--- config.mk ---
export PLATFORM = asap7
export DESIGN_NAME = parameterized_counter
export DESIGN_NICKNAME = d
export VERILOG_FILES = /design/src/rtl/parameterized_counter.sv
export SDC_FILE = /design/constraint.sdc
export NUM_CORES = 1
export LEC_CHECK = 0
export ABC_AREA = 1
export ABC_CLOCK_PERIOD_IN_PS = 180
export CORE_MARGIN = 1
export CORE_UTILIZATION = 62
export CORNER = BC
export DETAILED_ROUTE_END_ITERATION = 10
export DONT_BUFFER_PORTS = 1
export PLACE_DENSITY = 0.83
export SLEW_MARGIN = 20
export SYNTH_ARGS = -nofsm -noshare
export SYNTH_HDL_FRONTEND = slang
export SYNTH_SLANG_ARGS = --single-unit
--- constraint.sdc ---
# times in ps, capacitances in fF
create_clock -name clk -period 180 [get_ports clk]
set_input_delay 9 -clock clk [delete_from_list [all_inputs] [get_ports clk]]
set_output_delay 9 -clock clk [all_outputs]
set_load 1 [all_outputs]
--- src/rtl/parameterized_counter.sv ---
// Saturating up/down counter with synchronous reset load; one-cycle latency, no handshake.
// Define PARAMETERIZED_COUNTER_WRAP_EN to make both ends wrap around instead of saturate.
module parameterized_counter #(
  parameter int WIDTH = 8
) (
  input  logic             clk,
  input  logic             rst_n,
  input  logic             up,
  input  logic             down,
  input  logic [WIDTH-1:0] initial_value,
  output logic [WIDTH-1:0] count,
  output logic             at_max,
  output logic             at_min
);

  localparam logic [WIDTH-1:0] MAX_VAL = '1;
  localparam logic [WIDTH-1:0] MIN_VAL = '0;
  localparam logic [WIDTH-1:0] ONE     = {{(WIDTH-1){1'b0}}, 1'b1};

  logic [WIDTH-1:0] count_next;

  // up and down together cancel out and hold the count
  always_comb begin
    count_next = count;
    if (up && !down) begin
      if (count != MAX_VAL) begin
        count_next = count + ONE;
      end else begin
`ifdef PARAMETERIZED_COUNTER_WRAP_EN
        count_next = MIN_VAL;
`else
        count_next = MAX_VAL;
`endif
      end
    end else if (down && !up) begin
      if (count != MIN_VAL) begin
        count_next = count - ONE;
      end else begin
`ifdef PARAMETERIZED_COUNTER_WRAP_EN
        count_next = MAX_VAL;
`else
        count_next = MIN_VAL;
`endif
      end
    end
  end

  always_ff @(posedge clk) begin
    if (!rst_n) begin
      count <= initial_value;
    end else begin
      count <= count_next;
    end
  end

  assign at_max = (count == MAX_VAL);
  assign at_min = (count == MIN_VAL);

endmodule

## After elaboration in Yosys (flattened, before gate mapping)

Cells that the tools add are included.

- Add/subtract/negate cells: 2
- $mul: 0
- Div/mod/pow operators: 0
- $lt $le $gt $ge: 0
- Eq/ne operators: 3
- Shift operators: 0
- Multiplexer cells: 5
- Bitwise operators: 0
- Reductions and logical operators: 6

Operators by type and width:

| kind | count |
|---|---|
| $mux W8 | 5 |
| $add A8 B1 Y8 const B | 1 |
| $eq A8 B8 Y1 const B | 1 |
| $logic_not A8 Y1 | 1 |
| $ne A8 B8 Y1 const B | 1 |
| $reduce_bool A8 Y1 | 1 |
| $sub A8 B1 Y8 const B | 1 |
| $ne A3 B1 Y1 const B | 1 |
| $logic_and A1 B1 Y1 | 2 |
| $logic_not A1 Y1 | 2 |

- Bits in registers: 8
- Bits in latches: 0
- RAM bits: 0
- Bits in read-only memories: 0
- Bits of input ports: 12
- Logic and storage cells: 17
- Memories: 0

## Depth between registers and ports, before layout

Gate-level depths: netlist of the first run.

- Word-level depth: 5
- Depth in mapped cells: 9

## Worst setup path after synthesis of the first run

OpenSTA, ideal clock, no wires.

- Path kind: flip-flop to flip-flop
- Start: register count[1]
- End: register count[5]
- Setup time: 15.4 ps
- Data arrival time: 155.9 ps
- Path slack: 8.8 ps
- Cell stages (with the launch flop): 8
- Buffers on the path: 0
- Clock period less this slack: 171.2 ps
- Cell sequence: DFFHQNx1 -> NAND2x2 -> NOR2x2 -> AOI21x1 -> OAI21x1 -> NAND2x1 -> OAI21x1 -> NAND2x2

- Word-level cells in the longest chain between the ends: 5

Ends and longest elaborated chain:

| what | RTL line | source |
|---|---|---|
| start, declared | 11 | `output logic [WIDTH-1:0] count,` |
| start signal, assigned | 50 | `count <= initial_value;` |
| start signal, assigned | 52 | `count <= count_next;` |
| $sub A8 B1 Y8 / $reduce_bool A8 Y1 (equally long branches) | 37, 36 |  |
| $mux W8 | 36 | `if (count != MIN_VAL) begin` |
| $mux W8 | 35 | `end else if (down && !up) begin` |
| $mux W8 (*) | 25 | `if (up && !down) begin` |
| $mux W8 (*) | 49 | `if (!rst_n) begin` |

Every way passes the cells marked *; elsewhere a longest branch is shown, timed or not. The select of a mux whose other input is x is not followed.
A chain may end at the register's enable or synchronous reset.

## Worst setup path in the final report of the first run

- Start: register count[0]
- End: register count[1]

Same word-level chain as after synthesis.

==> out/results.txt, run 1 <==
Core Rows -> 17
Setup violators final -> 0
Area grow syn2layout -> 16.3%
Core Util, Final -> 75.7%
Port bufs -> 0
Largest register FFs -> 8
Crit path buf inv count -> 3
Root Buffer -> BUFx2
Critical Path Source Type -> flip-flop
CP Capture Type -> flip-flop
GRT Total Usage -> 8.33%
Transition time of the tightest slew-check pin -> 49.0 ps
Synth cell types -> 23
Top reg by flops -> count
Worst path required time -> 203 ps
Reg-to-Reg End -> count[1]
VDD IR max -> 0.00693 V
RSZ-0062 raised after global routing -> no
Fraction of layout instances using a drive strength above 1 -> 36.2%
Deepest clock path buffer count -> 2
First-pass GRT wire length -> 458 um
Pleak -> 9.27 nW
Register bit total from synthesis -> 8
Iter 0 DRT Violations -> 3
Register area share after synthesis -> 16.4%
Mapped Nets -> 135
Synth warn -> 1
Hold crit path type -> in -> reg
Worst-Skew Late Latency -> 29 ps
F_max -> 5760 MHz
Final Skew -> 1.12 ps
Min-Delay Endpoint -> count[1]
Die area -> 46.0 sq um
Core footprint -> 21.8 sq um
Top cells by area, synth -> DFFHQNx1 (16%), NAND2x1 (15%), OAI21x1 (14%)
Setup TNS -> 0 ps
DIE WIDTH -> 6.78 um
# clock sinks -> 8
GPL Wtd Cong -> 0.486
Postcts setup bufs -> 0
Critical path's largest stage delay -> 51 ps
Gate Count Post-Synth -> 123
N_diodes -> 0
Delay-heaviest family, CP -> flip-flops
Nets -> 155
Post-synthesis area per instance -> 0.115 sq um
Num CTS Buffers -> 3
Max Slew Vio Count -> 0
HP Start -> rst_n
Crit-path cells -> BUFx3, INVx1, NAND2x1, NAND2x1, OAI21x1, AOI21x1, OAI21x1, AOI21x1, BUFx2
Routed wire per std cell -> 1.54 um
Post-Route WL -> 269 um
Detailed Place HPWL -> 218 um
Die Y -> 6.78 um
Synth top area share -> 16.4%
Largest net degree at the start of global routing -> 11
Vias in the first global route -> 1039
Netlist Area Pre-Place -> 14.2 sq um
Largest registers -> count: 8 flops
PD cells -> 20500 nW/um^2
Critical path class -> reg -> reg
Max-Cap Viols -> 0
Crit share post-route -> 96.5%
Starting Density -> 65.0%
Number of detailed-route iterations in the first pass -> 2
Post-layout min period -> 174 ps
Status -> finished clean
Routed Antenna Nets -> 0
Slew HR -> 84.7%
Flop2flop setup slack -> 6 ps
Clk slew on worst S/H paths -> 12 ps
Num ports -> 22
R2r startpoint -> count[0]
Reg2reg path depth -> 9
Grt total ovfl -> 0
Worst Path Max Fanout -> 5
Final Hold Vio Count -> 0
Vias per inst -> 6.14
WHS Path Cells -> 5
Htree depth -> 1
Remaining DRCs -> 0
TritonCTS clock tree -> built
Vias -> 1075
Crit-path slowest cell -> DFFHQNx2
Cell taking the most area after synthesis -> DFFHQNx1
Arrival time worst endpoint -> 197 ps
what timing repair did:
item,CTS,global route
endpoints found under the hold margin,8,0
resized for setup,0,1
hold buffers,14,0
setup endpoints to repair,0,1
power by group:
group          leakage (nW)  internal [mW]  switching, mW
Clock                 0.130         0.0224         0.0262
Combinational          7.89         0.0769          0.108
Sequential             1.25         0.0842         0.0208
Total                  9.27          0.184          0.155
layout make-up:
class	count	area [sq um]
tap	34	0.991
fill	119	5.31
inverter	17	0.889
sequential	8	2.35
multi-input combinational	93	10.5
clock buffer	3	0.219
timing repair buffer	20	1.55
cells by family (layout without fill, tap and decap cells):
logic type / Yosys count / after routing / share of synthesized area, %
buffers and inverters: 22 / 40 / 9.46
and+or+nand+nor: 52 / 52 / 40.5
DFF: 8 / 8 / 16.4
AOI/OAI and AO/OA: 38 / 38 / 30.2
xor gates and xnor gates: 3 / 3 / 3.39
per-stage QoR:
step,worst slack [ps],total power [mW],cell area (sq um),instances,hold WS [ps]
finish,6.32,0.338,16.5,175,1.64
global placement,8.90,0.277,15.3,158,14.1
global route,0.796,0.349,16.5,175,3.09
CTS,5.66,0.337,16.5,175,1.71
floorplan,8.76,0.264,14.2,123,13.4
detailed placement,7.39,0.279,15.3,158,14.3
synthesized netlist by cell type:
cell / instances
OR4x1: 1
NAND3x1: 5
AOI22x1: 1
BUFx2: 3
OA21x2: 7
NOR3x1: 2
INVx1: 10
AO22x1: 1
NOR2x1: 10
XOR2x2: 3
NAND3x2: 1
INVx2: 4
DFFHQNx1: 8
AO21x1: 3
AOI21x1: 9
BUFx3: 1
OAI21x1: 17
AND2x2: 1
NOR2x2: 5
BUFx6f: 1
NAND2x2: 3
INVx3: 3
NAND2x1: 24
cell usage in the layout, fill, tap and decap left out:
cell type  count
NAND2x1       24
OAI21x1       17
BUFx2         17
INVx1         10
NOR2x1        10
AOI21x1        9
OA21x2         7
DFFHQNx1       7
BUFx3          6
NOR2x2         5
NAND3x1        5
INVx2          4
NAND2x2        3
INVx3          3
AO21x1         3
XOR2x2         3
NOR3x1         2
NAND3x2        1
AND2x2         1
OR4x1          1
AO22x1         1
AOI22x1        1
DFFHQNx2       1
metal layers:
metal / track usage (%) / routed length, um
M3: 15.9 / 125
M4: 3.08 / 31
M2: 18.3 / 99
M5: 3.45 / 12
M6: 0 / 0
M7: 0 / 0
worst reg2reg max path: stages (launching register included):
cell and delay (ps):
DFFHQNx2 51, BUFx3 23, INVx1 12, NAND2x1 13, NAND2x1 13, OAI21x1 9, AOI21x1 12, OAI21x1 10
AOI21x1 10, BUFx2 14
worst max-delay path by stage:
stage / start / slack (ps) / endpoint / cells after the start
2_1_floorplan: count[1] / 9 / count[5] / 7
3_3_place_gp: count[1] / 9 / count[5] / 7
3_5_place_dp: count[1] / 7 / count[5] / 7
4_1_cts: count[0] / 6 / count[1] / 9
5_1_grt: count[0] / 0.8 / count[1] / 9
6_report: count[0] / 6 / count[1] / 9
Power figures use the tool's default switching activity.
==> run 2: changes to the inputs <==
--- a/config.mk
+++ b/config.mk
@@ -5,14 +5,15 @@
 export SDC_FILE = /design/constraint.sdc
 export NUM_CORES = 1
 export LEC_CHECK = 0
-export ABC_AREA = 1
 export ABC_CLOCK_PERIOD_IN_PS = 180
 export CORE_MARGIN = 1
-export CORE_UTILIZATION = 62
+export CORE_UTILIZATION = 61
 export CORNER = BC
 export DETAILED_ROUTE_END_ITERATION = 10
 export DONT_BUFFER_PORTS = 1
-export PLACE_DENSITY = 0.83
+export MAX_ROUTING_LAYER = M5
+export PLACE_DENSITY = 0.82
+export SKIP_CTS_REPAIR_TIMING = 1
 export SLEW_MARGIN = 20
 export SYNTH_ARGS = -nofsm -noshare
 export SYNTH_HDL_FRONTEND = slang
==> run 2 against run 1 <==
Against the previous run:
- the flow now finishes with violations (negative hold slack, negative setup slack)
- critical path depth decreased by 4
- clock-buffer cell count stayed put
- maximum frequency is 9.1% lower
- die area fell by 18%
- final cell count is 14% lower
- hold slack got worse by 15 ps
- global-route usage is 2.5 points higher
- first-iteration DRC count grew to 8.7 times the previous value
- utilization up 8.4 points
- design area fell by 15%
- area after synthesis fell by 26%
- worst setup slack worse by 17 ps
- critical endpoint is now count[6]
==> out/results.txt, run 2 <==
Transition time of the tightest slew-check pin -> 55.0 ps (+5.94 ps)
Status -> complete, but fails checks
Critical path's largest stage delay -> 40 ps (-11 ps)
Final instance area -> 14.0 sq um (-15%)
Worst path required time -> 206 ps (+3 ps)
Gate Count Post-Synth -> 88 (-28%)
Synth warn -> 1 (unchanged)
Number of detailed-route iterations in the first pass -> 2 (unchanged)
R2r startpoint -> count[3]
Routed wire per std cell -> 1.63 um (+6.3%)
Crit-path cells -> OR4x2, OR4x2, OA33x2, OA211x2, AO221x2
CP Capture Type -> flip-flop
Starting Density -> 63.0% (-2.1 points)
GRT Total Usage -> 10.8% (+2.5 points)
Synth cell types -> 30 (+30%)
Top cells by area, synth -> DFFHQNx1 (22%), OA222x2 (6.7%), XNOR2x2 (6.1%)
Root Buffer -> BUFx2
Mapped Nets -> 100 (-26%)
# clock sinks -> 8 (unchanged)
Most used cell, CP -> OR4x2
Largest net degree at the start of global routing -> 9 (-2)
DIE WIDTH -> 6.14 um (-9.5%)
Cell with the most instances after synthesis -> INVx1
RSZ-0062 raised after global routing -> yes
Pleak -> 8.93 nW (-3.7%)
Delay-heaviest family, CP -> compound AO/OA/AOI/OAI gates
Largest register FFs -> 8 (unchanged)
WHS Path Cells -> 1 (-4)
Post-synthesis area per instance -> 0.119 sq um (+3.1%)
Final Skew -> 1.14 ps (+0.0118 ps)
Register area share after synthesis -> 22.3% (+5.8 points)
Crit-path slowest cell -> DFFHQNx1
Fillers -> 80 (-33%)
Vias in the first global route -> 883 (-15%)
Area grow syn2layout -> 33.4%
Detailed Place HPWL -> 182 um (-17%)
Arrival time worst endpoint -> 217 ps (+20 ps)
Flop2flop setup slack -> -11 ps (-17 ps)
Final Hold Vio Count -> 1 (+1)
Failing checks -> negative hold slack, negative setup slack
Final worst setup slack -> -11.0 ps (-17.4 ps)
Crit path buf inv count -> 0 (-3)
F_max -> 5230 MHz (-9.1%)
Max-Cap Viols -> 0 (unchanged)
Routed Antenna Nets -> 0 (unchanged)
Post-layout min period -> 191 ps (+17.4 ps)
Cell taking the most area after synthesis -> DFFHQNx1
Num CTS Buffers -> 3 (unchanged)
Largest registers -> count: 8 flops
GPL Wtd Cong -> 0.553 (+14%)
Placed Cells -> 130 (-18%)
Worst Path Max Fanout -> 2 (-3)
Fraction of layout instances using a drive strength above 1 -> 55.0% (+19 points)
Commonest cells after routing, fill and taps aside -> BUFx2 (18), BUFx3 (17), INVx1 (12), DFFHQNx1 (8)
First-pass GRT wire length -> 380 um (-17%)
Max Slew Vio Count -> 0 (unchanged)
Placed Area -> 12.2 sq um (-20%)
Die area -> 37.7 sq um (-18%)
Asr flop ratio synth -> 0% (unchanged)
Worst-Skew Late Latency -> 28 ps (about the same)
Core footprint -> 16.6 sq um (-24%)
Synth top area share -> 22.3% (+5.8 points)
Fin cells -> 150 (-14%)
Vias -> 1023 (-4.8%)
Clk slew on worst S/H paths -> 12 ps (about the same)
Critical path class -> reg -> reg
Vias per inst -> 6.82 (+11%)
Setup violators final -> 8 (+8)
Reg2reg path depth -> 5 (-4)
DRT M2 WL -> 85 um (-14%)
Port bufs -> 0 (unchanged)
N_diodes -> 0 (unchanged)
Core Rows -> 15 (-2)
Netlist Area Pre-Place -> 10.5 sq um (-26%)
Register bit total from synthesis -> 8 (unchanged)
Slew HR -> 82.8% (-1.9 points)
VDD IR max -> 0.00592 V (-15%)
Most common cell after layout, fill and taps aside -> BUFx2
Htree depth -> 1 (unchanged)
Nets -> 134 (-14%)
Remaining DRCs -> 0 (unchanged)
Top reg by flops -> count
Critical Path Source Type -> flip-flop
Num ports -> 22 (unchanged)
Grt total ovfl -> 0 (unchanged)
Min-Delay Endpoint -> count[3]
Hold slack -> -13.7 ps (-15.3 ps)
Post-Route WL -> 245 um (-8.9%)
TritonCTS clock tree -> built
Reg-to-Reg End -> count[6]
Die Y -> 6.14 um (-9.5%)
Deepest clock path buffer count -> 2 (unchanged)
WL M4 -> 29 um (-6.5%)
PD cells -> 21100 nW/um^2 (+3.0%)
HP Start -> initial_value[3]
Crit share post-route -> 106% (+9.6 points)
Hold crit path type -> in -> reg
Synth Flop Type -> DFFHQNx1
Routed length on M3 -> 119 um (-4.8%)
Iter 0 DRT Violations -> 26 (+23)
Commonest cells post-synth -> INVx1 (13), DFFHQNx1 (8), AO21x1 (5), NAND2x1 (5), NOR2x1 (5)
-- run 2: metal layers --
| layer | GRT usage, % | share of wire (%) |
|---|---|---|
| M7 | - | 0 |
| M6 | - | 0 |
| M5 | 3.76 | 4.5 |
| M4 | 3.66 | 12 |
| M3 | 16.2 | 49 |
| M2 | 17.0 | 35 |
-- run 2: cells by family (layout without fill, tap and decap cells) --
group	after synthesis	count (layout)	share of synthesized area [%]
flip-flops	8	8	22.3
AO/OA/AOI/OAI	24	24	29.2
AND/OR/NAND/NOR	33	33	29.9
XOR/XNOR	5	5	7.66
buffers and inverters	18	50	10.9
-- run 2: worst max path at each step --
stage	startpoint	end	slack [ps]	depth (start not counted)
finish	count[3]	count[6]	-11	5
CTS	count[0]	at_min	-9	5
global placement	count[2]	count[2]	-11	6
detailed placement	count[2]	count[3]	-13	6
floorplan	count[0]	count[6]	-34	6
global route	count[3]	count[3]	-12	6
-- run 2: layout make-up --
| cell class | count | area, sq um | share of cell area, % |
|---|---|---|---|
| Multi-Input combinational cell | 62 | 7.17 | 51.4 |
| Timing Repair Buffer | 33 | 2.73 | 19.5 |
| Sequential cell | 8 | 2.33 | 16.7 |
| Tap cell | 30 | 0.875 | 6.26 |
| Inverter | 14 | 0.642 | 4.59 |
| Clock buffer | 3 | 0.219 | 1.57 |
-- run 2: through the flow --
step	power [mW]	TNS [ps]	util [%]	setup WS [ps]	hold slack [ps]
finish	0.295	-69.7	84.0	-11.0	-13.7
global route	0.303	-82.9	84.0	-12.0	-14.5
CTS	0.279	-53.7	74.9	-9.48	-17.2
detailed placement	0.235	-65.6	73.6	-13.1	13.4
global placement	0.233	-53.5	73.6	-11.0	13.0
floorplan	0.214	-75.7	-	-33.5	12.6
-- run 2: where the power goes --
group | switching [mW] | leakage [nW] | internal (mW)
Combinational | 0.0682 | 7.59 | 0.0863
Clock | 0.0239 | 0.130 | 0.0224
Sequential | 0.0114 | 1.21 | 0.0826
Total | 0.103 | 8.93 | 0.191
==> run 3: changes to the inputs <==
--- a/config.mk
+++ b/config.mk
@@ -5,14 +5,15 @@
 export SDC_FILE = /design/constraint.sdc
 export NUM_CORES = 1
 export LEC_CHECK = 0
+export ABC_AREA = 1
 export ABC_CLOCK_PERIOD_IN_PS = 180
 export CORE_MARGIN = 1
-export CORE_UTILIZATION = 61
+export CORE_UTILIZATION = 62
 export CORNER = BC
 export DETAILED_ROUTE_END_ITERATION = 10
 export DONT_BUFFER_PORTS = 1
 export MAX_ROUTING_LAYER = M5
-export PLACE_DENSITY = 0.82
+export PLACE_DENSITY_LB_ADDON = 0.05
 export SKIP_CTS_REPAIR_TIMING = 1
 export SLEW_MARGIN = 20
 export SYNTH_ARGS = -nofsm -noshare
==> run 3 against run 2 <==
Against the previous run:
- global-route usage down 0.58 points
- design area is 19% higher
- first-iteration DRC count down 31%
- sequential share of layout area shrank 2.6 points
- register-to-register slack better by 22 ps
- non-clock buffer count shrank 12
- worst setup slack better by 21 ps
- the run now ends clean
- final cell count up 17%
- total power up 15%
- clock-buffer cell count unchanged
- hold slack improved by 17 ps
- clock power rose by 6.9%
==> out/results.txt, run 3 (synthesis gave the netlist of run 1 again) <==
Post-Route WL -> 272 um (+11%)
Final Skew -> 1.80 ps (+0.668 ps)
Setup TNS -> 0 ps (+69.7 ps)
Num ports -> 22 (unchanged)
Worst setup startpoint -> count[1]
Hold slack -> 3.40 ps (+17.1 ps)
GRT Total Usage -> 10.2% (-0.58 points)
VDD IR max -> 0.00820 V (+39%)
HP Start -> initial_value[2]
Vias -> 1038 (+1.5%)
Critical path's largest stage delay -> 55 ps (+15 ps)
Worst Path Max Fanout -> 5 (+3)
Total power -> 339 uW (+15%)
Detailed Place HPWL -> 216 um (+19%)
Routed wire per std cell -> 1.55 um (-5.4%)
Vias per inst -> 5.90 (-14%)
Largest net degree at the start of global routing -> 14 (+5)
Iter 0 DRT Violations -> 18 (-31%)
Placed Cells -> 160 (+23%)
Fraction of layout instances using a drive strength above 1 -> 35.9% (-19 points)
Die area -> 46.0 sq um (+22%)
Pleak -> 9.36 nW (+4.8%)
Largest registers -> count: 8 flops
Worst-Skew Late Latency -> 29 ps (about the same)
Nets -> 156 (+16%)
Htree depth -> 1 (unchanged)
R2r startpoint -> count[1]
Port bufs -> 0 (unchanged)
Status -> finished clean
Critical path class -> reg -> out
Critical Path Source Type -> flip-flop
Starting Density -> 65.0% (+2.1 points)
Routed Antenna Nets -> 0 (unchanged)
Crit-path cells -> NAND2x2, NOR2x2, NAND2x1, INVx2, BUFx3
Clk slew on worst S/H paths -> 14 ps (+2 ps)
F_max -> 5890 MHz (+12%)
DIE WIDTH -> 6.78 um (+10%)
Final instance area -> 16.6 sq um (+19%)
Core Rows -> 17 (+2)
Worst path required time -> 171 ps (-35 ps)
Largest register FFs -> 8 (unchanged)
Number of detailed-route iterations in the first pass -> 3 (+1)
WL M4 -> 27 um (-6.9%)
First-pass GRT wire length -> 429 um (+13%)
Max Slew Vio Count -> 0 (unchanged)
Slew HR -> 83.1% (+0.32 points)
GPL Wtd Cong -> 0.519 (-6.1%)
Root Buffer -> BUFx2
Post-layout min period -> 170 ps (-21.2 ps)
Die Y -> 6.78 um (+10%)
Arrival time worst endpoint -> 161 ps (-56 ps)
Hold crit path type -> in -> reg
Routed length on M3 -> 130 um (+9.2%)
Area grow syn2layout -> 17.0%
Crit share post-route -> 94.3% (-12 points)
Pre-CTS WS -> 8.08 ps (+21.2 ps)
PD cells -> 20400 nW/um^2 (-3.2%)
Num CTS Buffers -> 3 (unchanged)
Max-Cap Viols -> 0 (unchanged)
Fin cells -> 176 (+17%)
Final worst setup slack -> 10.2 ps (+21.2 ps)
Core Util, Final -> 76.1% (-8.0 points)
Placed Area -> 15.4 sq um (+26%)
Commonest cells after routing, fill and taps aside -> NAND2x1 (24), OAI21x1 (17), BUFx2 (16), INVx1 (10), NOR2x1 (10)
CP Capture Type -> primary output
Top reg by flops -> count
Setup violators final -> 0 (-8)
Crit-path slowest cell -> DFFHQNx1
RSZ-0062 raised after global routing -> no
Grt total ovfl -> 0 (unchanged)
Deepest clock path buffer count -> 2 (unchanged)
TritonCTS clock tree -> built
DRT M2 WL -> 100 um (+18%)
N_diodes -> 0 (unchanged)
Core footprint -> 21.8 sq um (+31%)
Most common cell after layout, fill and taps aside -> NAND2x1
# clock sinks -> 8 (unchanged)
Final Hold Vio Count -> 0 (-1)
Vias in the first global route -> 978 (+11%)
Remaining DRCs -> 0 (unchanged)
Transition time of the tightest slew-check pin -> 54.0 ps (-1.02 ps)
## run 3: changes by cell type in the layout (fill, tap and decap cells not counted), moves of 5 or more
cell     change
OAI21x1     +15
BUFx3        -9
NOR2x2       +5
NAND2x1     +19
NOR2x1       +5
AOI21x1      +8
NAND3x1      +5
## run 3: where the power goes
| part | internal (mW) | switching [mW] |
|---|---|---|
| clock network | 0.0224 | 0.0269 |
| registers | 0.0837 | 0.0185 |
| logic | 0.0772 | 0.110 |
| total | 0.183 | 0.156 |
## run 3: final timing paths
path,slack [ps],cells past startpoint,endpoint
setup / recovery,10,5,at_min
hold / removal,3,4,count[2]
setup reg to reg,11,7,count[5]
hold reg to reg,68,4,count[3]
## run 3: cell type report
| cell class | instances | area, sq um |
|---|---|---|
| clock buffer | 3 | 0.219 |
| fill | 116 | 5.22 |
| inverter | 17 | 0.889 |
| multi-input combinational | 93 | 10.5 |
| sequential | 8 | 2.33 |
| tap | 34 | 0.991 |
| timing repair buffer | 21 | 1.65 |
## run 3: layer usage
layer | up-vias | track usage [%] | share of wire (%)
M1 | 434 | - | -
M2 | 533 | 17.5 | 37
M3 | 57 | 14.8 | 48
M4 | 14 | 3.56 | 9.9
M5 | 0 | 2.66 | 4.8
M6 | 0 | - | 0
M7 | - | - | 0
## run 3: worst max-delay path: cells and delay by family (launching register included)
kind | cells | cell delay [ps]
simple gates | 3 | 53
flops | 1 | 55
buf+inv | 2 | 22
